[src/rtl/time_set_pkg.sv]
// Shared types and constants for the time-setting controller:
// FSM states, edit_field encodings, BCD limits and BCD helpers.
package time_set_pkg;

  typedef enum logic [1:0] {
    IDLE      = 2'd0,
    EDIT_HOUR = 2'd1,
    EDIT_MIN  = 2'd2,
    LOAD      = 2'd3
  } state_t;

  localparam logic [1:0] FIELD_NONE    = 2'b00;
  localparam logic [1:0] FIELD_HOURS   = 2'b01;
  localparam logic [1:0] FIELD_MINUTES = 2'b10;

  localparam logic [7:0] HOUR_MAX = 8'h23;
  localparam logic [7:0] MIN_MAX  = 8'h59;

  typedef struct packed {
    logic [3:0] tens;
    logic [3:0] ones;
  } bcd2_t;

  // Accept a live BCD pair only if both digits are decimal and the pair
  // does not exceed the field limit; anything else starts editing at 00.
  function automatic bcd2_t bcd_capture(input bcd2_t value, input logic [7:0] limit);
    bcd2_t result;
    result = '0;
    if ((value.ones <= 4'd9) && (value.tens <= 4'd9) && (value <= limit)) begin
      result = value;
    end
    return result;
  endfunction

  // Increment a BCD pair by one, wrapping to 00 after the field limit.
  function automatic bcd2_t bcd_inc(input bcd2_t value, input logic [7:0] limit);
    bcd2_t result;
    result = value;
    if (value == limit) begin
      result = '0;
    end else if (value.ones == 4'd9) begin
      result.tens = value.tens + 4'd1;
      result.ones = 4'd0;
    end else begin
      result.ones = value.ones + 4'd1;
    end
    return result;
  endfunction

endpackage

[src/rtl/time_set_ctrl_debouncer.sv]
// Button conditioning: 2-flop synchronizer, stability counter, debounced
// level register and a one-cycle pulse on the debounced rising edge.
module debouncer #(
  parameter int DEBOUNCE_CYCLES = 1_000_000
) (
  input  logic clk,
  input  logic reset,
  input  logic raw,
  output logic press
);

  localparam int CW = $clog2(DEBOUNCE_CYCLES + 1);
  localparam logic [CW-1:0] LAST_COUNT = CW'(DEBOUNCE_CYCLES - 1);

  logic          sync_a;
  logic          sync_b;
  logic          level;
  logic [CW-1:0] count;

  // Synchronize the raw input, then move the level only after it has
  // disagreed with the synchronized sample for DEBOUNCE_CYCLES samples.
  always_ff @(posedge clk) begin
    if (reset) begin
      sync_a <= 1'b0;
      sync_b <= 1'b0;
      level  <= 1'b0;
      count  <= '0;
      press  <= 1'b0;
    end else begin
      sync_a <= raw;
      sync_b <= sync_a;
      press  <= 1'b0;
      if (sync_b != level) begin
        if (count == LAST_COUNT) begin
          level <= sync_b;
          count <= '0;
          press <= sync_b;
        end else begin
          count <= count + 1'b1;
        end
      end else begin
        count <= '0;
      end
    end
  end

endmodule

[src/rtl/time_set_ctrl.sv]
// Time-setting controller: mode button steps IDLE -> hours -> minutes ->
// load, inc button advances the field being edited, idle edits time out.
module time_set_ctrl
  import time_set_pkg::*;
#(
  parameter int          DEBOUNCE_CYCLES = 1_000_000,
  parameter logic [31:0] TIMEOUT_CYCLES  = 32'd3_000_000_000
) (
  input  logic       cu_clk,
  input  logic       reset,
  input  logic       btn_mode,
  input  logic       btn_inc,
  input  logic [3:0] cur_minute_ones,
  input  logic [3:0] cur_minute_tens,
  input  logic [3:0] cur_hour_ones,
  input  logic [3:0] cur_hour_tens,
  output logic [3:0] set_minute_ones,
  output logic [3:0] set_minute_tens,
  output logic [3:0] set_hour_ones,
  output logic [3:0] set_hour_tens,
  output logic       load,
  output logic       editing,
  output logic [1:0] edit_field
);

  state_t      state;
  state_t      state_next;
  bcd2_t       hours;
  bcd2_t       hours_next;
  bcd2_t       minutes;
  bcd2_t       minutes_next;
  logic [31:0] idle_count;
  logic [31:0] idle_count_next;
  logic        mode_ev;
  logic        inc_ev;

  debouncer #(.DEBOUNCE_CYCLES(DEBOUNCE_CYCLES)) u_mode_db (
    .clk   (cu_clk),
    .reset (reset),
    .raw   (btn_mode),
    .press (mode_ev)
  );

  debouncer #(.DEBOUNCE_CYCLES(DEBOUNCE_CYCLES)) u_inc_db (
    .clk   (cu_clk),
    .reset (reset),
    .raw   (btn_inc),
    .press (inc_ev)
  );

  // State, edited digits and the inactivity counter.
  always_ff @(posedge cu_clk) begin
    if (reset) begin
      state      <= IDLE;
      hours      <= '0;
      minutes    <= '0;
      idle_count <= '0;
    end else begin
      state      <= state_next;
      hours      <= hours_next;
      minutes    <= minutes_next;
      idle_count <= idle_count_next;
    end
  end

  // Next state and digit updates; a mode event always wins over inc, and
  // any event restarts the inactivity count.
  always_comb begin
    state_next      = state;
    hours_next      = hours;
    minutes_next    = minutes;
    idle_count_next = idle_count;
    case (state)
      IDLE: begin
        idle_count_next = '0;
        if (mode_ev) begin
          state_next   = EDIT_HOUR;
          hours_next   = bcd_capture({cur_hour_tens, cur_hour_ones}, HOUR_MAX);
          minutes_next = bcd_capture({cur_minute_tens, cur_minute_ones}, MIN_MAX);
        end
      end
      EDIT_HOUR: begin
        if (mode_ev) begin
          state_next      = EDIT_MIN;
          idle_count_next = '0;
        end else if (inc_ev) begin
          hours_next      = bcd_inc(hours, HOUR_MAX);
          idle_count_next = '0;
        end else if (idle_count == TIMEOUT_CYCLES - 32'd1) begin
          state_next      = IDLE;
          idle_count_next = '0;
        end else begin
          idle_count_next = idle_count + 32'd1;
        end
      end
      EDIT_MIN: begin
        if (mode_ev) begin
          state_next      = LOAD;
          idle_count_next = '0;
        end else if (inc_ev) begin
          minutes_next    = bcd_inc(minutes, MIN_MAX);
          idle_count_next = '0;
        end else if (idle_count == TIMEOUT_CYCLES - 32'd1) begin
          state_next      = IDLE;
          idle_count_next = '0;
        end else begin
          idle_count_next = idle_count + 32'd1;
        end
      end
      LOAD: begin
        state_next      = IDLE;
        idle_count_next = '0;
      end
      default: begin
        state_next = IDLE;
      end
    endcase
  end

  // Status outputs decoded directly from the state.
  always_comb begin
    load       = 1'b0;
    editing    = 1'b0;
    edit_field = FIELD_NONE;
    case (state)
      EDIT_HOUR: begin
        editing    = 1'b1;
        edit_field = FIELD_HOURS;
      end
      EDIT_MIN: begin
        editing    = 1'b1;
        edit_field = FIELD_MINUTES;
      end
      LOAD: begin
        load = 1'b1;
      end
      default: begin
        load = 1'b0;
      end
    endcase
  end

  assign set_hour_tens   = hours.tens;
  assign set_hour_ones   = hours.ones;
  assign set_minute_tens = minutes.tens;
  assign set_minute_ones = minutes.ones;

endmodule

[config.mk]
export PLATFORM = asap7
export DESIGN_NAME = time_set_ctrl
export DESIGN_NICKNAME = d
export VERILOG_FILES = /design/src/rtl/time_set_pkg.sv /design/src/rtl/time_set_ctrl_debouncer.sv /design/src/rtl/time_set_ctrl.sv
export SDC_FILE = /design/constraint.sdc
export NUM_CORES = 1
export LEC_CHECK = 0
export BUFFER_PORTS_ARGS = -buffer_cell BUFx2_ASAP7_75t_R
export CORE_MARGIN = 1.2
export CORE_UTILIZATION = 50
export CORNER = BC
export CTS_CLUSTER_SIZE = 14
export DETAILED_ROUTE_END_ITERATION = 8
export PLACE_DENSITY_LB_ADDON = 0.15
export SETUP_SLACK_MARGIN = 50.0
export SLEW_MARGIN = 30
export SYNTH_ARGS = -nofsm -noshare
export SYNTH_HDL_FRONTEND = slang
export SYNTH_SLANG_ARGS = --single-unit
[constraint.sdc]
# times in ps, capacitances in fF
create_clock -name cu_clk -period 225 [get_ports cu_clk]
set_input_delay 22.5 -clock cu_clk [delete_from_list [all_inputs] [get_ports cu_clk]]
set_output_delay 22.5 -clock cu_clk [all_outputs]
set_load 2 [all_outputs]
# Word level (Yosys, flattened, before mapping)

Cells that the tools add are included.

Equal/unequal tests: 19
Reduce and logical (&&, ||, !) cells: 19
Order comparisons: 6
Muxes and demuxes: 29
$add $sub $neg: 7
Bitwise operators: 4

Operators with widths:

| kind                                                           | count |
|---|---|
| two-way mux 32 bit                                             | 3 |
| two-way mux 8 bit                                              | 10 |
| case mux 32 bit (2 select lines)                               | 1 |
| adder 20 x 1 -> 20 bit, second input constant                  | 2 |
| equality test 20 bit, second input constant                    | 2 |
| adder 32 x 1 -> 32 bit, second input constant                  | 1 |
| equality test 32 bit, second input constant                    | 1 |
| case mux 8 bit (2 select lines)                                | 2 |
| adder 4 x 1 -> 4 bit, second input constant                    | 4 |
| less-or-equal comparator 4 bit, second input constant          | 4 |
| two-way mux 4 bit                                              | 4 |
| OR reduction 3 bit                                             | 4 |
| two-way mux 2 bit                                              | 5 |
| AND reduction 5 bit                                            | 2 |
| equality test 4 bit, second input constant                     | 2 |
| equality test 8 x 6 -> 1 bit, second input constant            | 1 |
| equality test 8 x 7 -> 1 bit, second input constant            | 1 |
| less-or-equal comparator 8 x 6 -> 1 bit, second input constant | 1 |
| less-or-equal comparator 8 x 7 -> 1 bit, second input constant | 1 |
| case mux 2 bit (4 select lines)                                | 1 |
| AND reduction 4 bit                                            | 2 |
| inequality test 2 x 1 -> 1 bit, second input constant          | 3 |
| inequality test 3 bit, second input constant                   | 2 |
| equality test 2 bit, second input constant                     | 2 |
| 11 further kinds                                               | 23 |

Logic and storage cells: 100
Input port bits: 20
Output and inout port bits: 20
Flip-flop bits (word level): 98

# Longest topological paths before layout

Depth after elaboration: 6
Gate-level depth with buffers: 7
Gate-level depth less buffers: 5

# By module

A second synthesis with hierarchy kept.

Cell total of the unflattened synthesis: 553
Area, all modules: 72.258 µm²

By module, submodules not included:

| module        | area each (µm²) | times used | cells an instance |
|---|---|---|---|
| time_set_ctrl | 41.174          | 1          | 327 |
| debouncer     | 15.542          | 2          | 113 |

# Worst setup path before layout

Ideal clock, no wire load.

Path type: register to register
From: reg u_mode_db.count[0]
To: reg u_mode_db.count[17]
Stages on the path, launching flop included: 7
Path slack: -8.5 ps
Library setup time: 14.9 ps
Arrival time: 218.6 ps
Cell sequence: DFFHQNx1 OR5x2 OR5x1 BUFx6f OR4x2 XOR2x2 AND2x4

Word-level cells in the longest chain between the ends: 2
Elaborated cells between the ends (all ways): 3
Classes of those cells: 1 x add/sub; 1 x eq/ne; 1 x reduce/logical

RTL lines:

| element                                                        | line                          | RTL |
|---|---|---|
| start, declared                                                | time_set_ctrl_debouncer.sv:18 | `logic [CW-1:0] count;` |
| start signal, assigned                                         | time_set_ctrl_debouncer.sv:39 | `count <= count + 1'b1;` |
| branches (longest 2 deep; another with adder 20 x 1 -> 20 bit) | -                             |  |

Parallel ways; which one is timed is not known.
A chain may end at the register's enable or synchronous reset.

# Worst setup path in the final report

From: reg idle_count[1]
To: reg idle_count[27]

Word-level cells in the longest chain between the ends: 5
Elaborated cells between the ends (all ways): 6
Classes of those cells: 1 x add/sub; 1 x eq/ne; 4 x mux

RTL lines:

| element                                                        | line                                      | RTL |
|---|---|---|
| start, declared                                                | time_set_ctrl.sv:32                       | `logic [31:0] idle_count;` |
| start signal, assigned                                         | time_set_ctrl.sv:62                       | `idle_count <= idle_count_next;` |
| adder 32 x 1 -> 32 bit or equality test 32 bit (tied branches) | -                                         |  |
| two-way mux 32 bit (*)                                         | time_set_ctrl.sv:89, time_set_ctrl.sv:103 |  |
| two-way mux 32 bit (*)                                         | time_set_ctrl.sv:86                       | `end else if (inc_ev) begin` |
| two-way mux 32 bit (*)                                         | time_set_ctrl.sv:97                       | `if (mode_ev) begin` |
| case mux 32 bit (2 select lines) (*)                           | time_set_ctrl.sv:73                       | `case (state)` |

Every way passes the cells marked *; elsewhere a longest branch is shown, timed or not.

==> flow_summary.rst <==
.. list-table::
   :header-rows: 1

   * - Metric
     - Value
   * - Number of instances on the worst hold path
     - 3
   * - Initial detailed-routing violation count
     - roughly 190
   * - Antenna Nets Post-Route
     - 0
   * - Length of routed wiring on M2
     - between 500 and 600 um
   * - Hold Worst Slack
     - approximately 2.8 ps
   * - Synthesized area
     - between 60 and 70 um^2
   * - Post-detail-place hpwl
     - just over 800 um
   * - I/O pin count
     - 40
   * - Slowest cell on the critical path
     - OR5x1
   * - Number of global-route vias before repair
     - about 4700
   * - Die area
     - roughly 200 um^2
   * - M3 wirelength from detailed routing
     - ~640 um
   * - Time the final worst path needs with I/O delays and setup
     - 211 ps
   * - Share of flip-flops with an asynchronous set or reset after synthesis
     - 0%
   * - Insertion delay to the later sink of the worst-skew pair
     - between 50 and 60 ps
   * - Max Buffers Root-to-Sink
     - 2
   * - Most instantiated library cell after synthesis
     - DFFHQNx1
   * - Clk pin slew, worst setup/hold paths
     - between 20 and 25 ps
   * - CP max stage delay
     - 45 ps
   * - Register bit count reported by yosys
     - 98
   * - Nets@finish
     - 670
   * - Total wire length
     - around 1300 um
   * - Routed wl M4
     - approximately 80 um
   * - Pre-CTS setup slack
     - 0.714 ps
   * - CTS tree
     - built
   * - Setup repair after global routing missed its margin
     - yes
   * - Sequential cell area
     - around 29 um^2
   * - CTS Sinks
     - between 90 and 100
   * - Kind of end point of the critical path
     - flip-flop
   * - Buffers added on ports
     - 39
   * - Tightest Hold Check Type
     - in2reg
   * - Worst Skew
     - 3.83 ps
   * - Number of max-slew violations in the final report
     - 0
   * - Hold Violations, Final
     - 0
   * - Max_slew headroom
     - between 80% and 90%
   * - Final estimated routing congestion in global placement
     - 0.563
   * - Setup slack on the worst flop-to-flop path
     - 14 ps
   * - Cell breakdown of the critical path
     - OR5x1, OR4x1, INVx1, AOI211x1, BUFx6f, OA211x2
   * - Slew at the pin closest to its max-slew limit
     - about 54 ps
   * - Ratio of final minimum period to clock period
     - between 90% and 100%
   * - Overall Power
     - around 1100 uW
   * - Area of the core
     - about 130 um^2
   * - Endpoint of the worst-slack reg-to-reg timing path
     - idle_count[27]
   * - Max-capacitance violation count
     - 0
   * - Commonest register cell after synthesis
     - DFFHQNx1
   * - P_leak
     - around 0.065 uW
   * - Critical Setup Path Class
     - reg2reg
   * - Number of rows in the core area
     - 42
   * - Mapped Nets
     - between 500 and 600
   * - Initial DRT Pass Iterations
     - 4
   * - DRC viols
     - 0
   * - Maximum fanout count along the critical path
     - 8
   * - Post-Synthesis Mean Instance Area
     - roughly 0.13 um^2
   * - Yosys warns
     - 1
   * - Cell type group with the largest total delay on the critical path
     - simple AND/OR/NAND/NOR gates
   * - Mapped Cells
     - between 500 and 600
   * - Portion of synthesized cell area occupied by the leading cell type
     - 41.5%
   * - Final setup viols
     - 0
   * - Via total after detailed routing
     - a little over 5000
   * - Chip height
     - 14.1 um
   * - Top post-synthesis cells by area
     - DFFHQNx1 41%, AND3x1 7.6%, NAND2x1 5.8%
   * - Synth area leader
     - DFFHQNx1
   * - Global-route wire length before repair
     - slightly above 2000 um
   * - Hold worst-path end
     - u_mode_db.sync_b
   * - FILL cells
     - between 600 and 700
   * - Setup slack of the critical path after layout
     - about 14 ps
   * - Area used by multi-input combinational logic
     - around 38 um^2
   * - Run status
     - complete, no violations
   * - Syn-to-layout area delta
     - 25.4%
   * - Starting density of the core
     - between 50% and 60%
   * - Overall global routing resource usage
     - 7.76%
   * - Pin count of the biggest net entering global routing
     - 18
   * - Average wire length per cell after detail routing
     - between 1.5 and 2 um
   * - Worst IR drop on VDD
     - approximately 5.0 mV
   * - Required time of the worst setup path
     - roughly 270 ps
   * - Die outline width
     - about 14 um
   * - Fraction of layout instances using a drive strength above 1
     - between 40% and 50%
   * - Netlist cell types
     - 38
   * - CTS buffer count
     - 9
   * - WP buf/inv
     - 2
   * - CTS root buffer
     - BUFx4
   * - Post-layout util
     - 65.3%
   * - Sequential-to-total area share from yosys stat
     - about two fifths
   * - Max frequency
     - approximately 4700 MHz
   * - Synth top cells by count
     - 98 x DFFHQNx1, 60 x AND3x1, 46 x NAND2x1
   * - Diodes inserted
     - 0
   * - Reg2Reg Launch Point
     - idle_count[1]
   * - Overall overflow remaining after global route
     - 0
   * - Launch point of the worst hold path
     - reset
   * - Startpoint kind of the worst setup timing path
     - flip-flop
   * - Total power divided by cell area
     - 12700 nW/um^2
   * - Count of H-tree levels built during CTS
     - 3
   * - Cells on worst reg2reg path
     - 6
   * - Post-detailed-route via-to-cell ratio
     - 6.91
   * - Critical path data arrival time
     - around 260 ps
## routing by layer
layer  global-route usage, %  share of wire (%)
M2                      17.1                 40
M3                      15.9                 50
M4                      2.10                6.3
M5                      2.72                3.6
M6                         0                  0
M7                         0                  0
## through the flow
step | std cells | TNS (ps) | cell area, um^2
floorplan | 512 | -6.34 | 69.3
global placement | 649 | 0 | 75.6
detailed placement | 649 | 0 | 75.6
CTS | 719 | 0 | 83.5
global route | 739 | 0 | 86.4
finish | 739 | 0 | 86.4
## area by class of cell
cell class              count  share of cell area (%)
well taps                  84                    2.84
clock inverters             5                   0.861
flip-flops and latches     98                    33.2
clock buffers              11                    1.47
repair buffers            141                    15.0
inverters                  41                    2.21
multi-input cells         359                    44.4
## state kept, by name, summed over array words and instances (netlist names)
name and flops:
set_minute_tens 4, set_hour_ones 4, u_mode_db.count 20, u_inc_db.sync_a 1, u_mode_db.sync_b 1, u_inc_db.level 1
idle_count 32, u_mode_db.press 1, u_inc_db.sync_b 1, u_inc_db.press 1, state 2, set_minute_ones 4
set_hour_tens 4, u_inc_db.count 20, u_mode_db.level 1, u_mode_db.sync_a 1
## worst register-to-register path, delay by kind of cell, from the launching register on
kind,cells,stage delay [ps]
simple gates,2,79
flops,1,41
compound gates,2,58
buf+inv,2,34
## cell usage in the layout, fill, tap and decap left out, types with 5 or more instances in the layout
master    count
OR5x1         5
INVx1        35
OAI21x1      26
OA21x2        8
AOI21x1       9
DFFHQNx1     94
AND2x4       16
BUFx3        70
AND4x1        6
NOR2x1        7
OA211x2      19
NAND2x1      46
BUFx4         9
OR4x2         6
OR3x1        33
BUFx6f       22
XOR2x2       16
AND3x1       60
OR2x2        16
AND2x2       12
AO221x1       6
OR4x1        23
AO21x1       10
BUFx2        47
## power by group
group	leakage, uW	switching, uW	internal, uW
registers	0.0163	1.04	652
logic	0.0472	17.7	20.2
clock network	0.00144	248	157
total	0.0649	267	829
## how the worst max path moves through the flow
stage	endpoint	cells past startpoint	startpoint	slack, ps
2_1_floorplan	u_mode_db.count[17]	6	u_mode_db.count[0]	-6
3_3_place_gp	u_mode_db.count[17]	5	u_mode_db.count[0]	2
3_5_place_dp	u_mode_db.count[17]	5	u_mode_db.count[3]	0.7
4_1_cts	u_mode_db.count[14]	6	u_mode_db.count[0]	16
5_1_grt	idle_count[28]	6	idle_count[1]	9
6_report	idle_count[27]	6	idle_count[1]	14
## repair_timing
item | CTS | global route
setup buffers | 38 | 18
endpoints found under the setup margin | 89 | 86
hold buffers | 11 | 0
pin swaps | 43 | 28
hold endpoints to repair | 12 | 0
gates resized for setup | 38 | 27
gates cloned | 5 | 2
## kinds of logic after synthesis
kind of cell	synth area share [%]
buf+inv	4.93
simple gates	32.9
xor+xnor	4.91
flops	41.5
compound gates	15.8
Power figures use the tool's default switching activity.
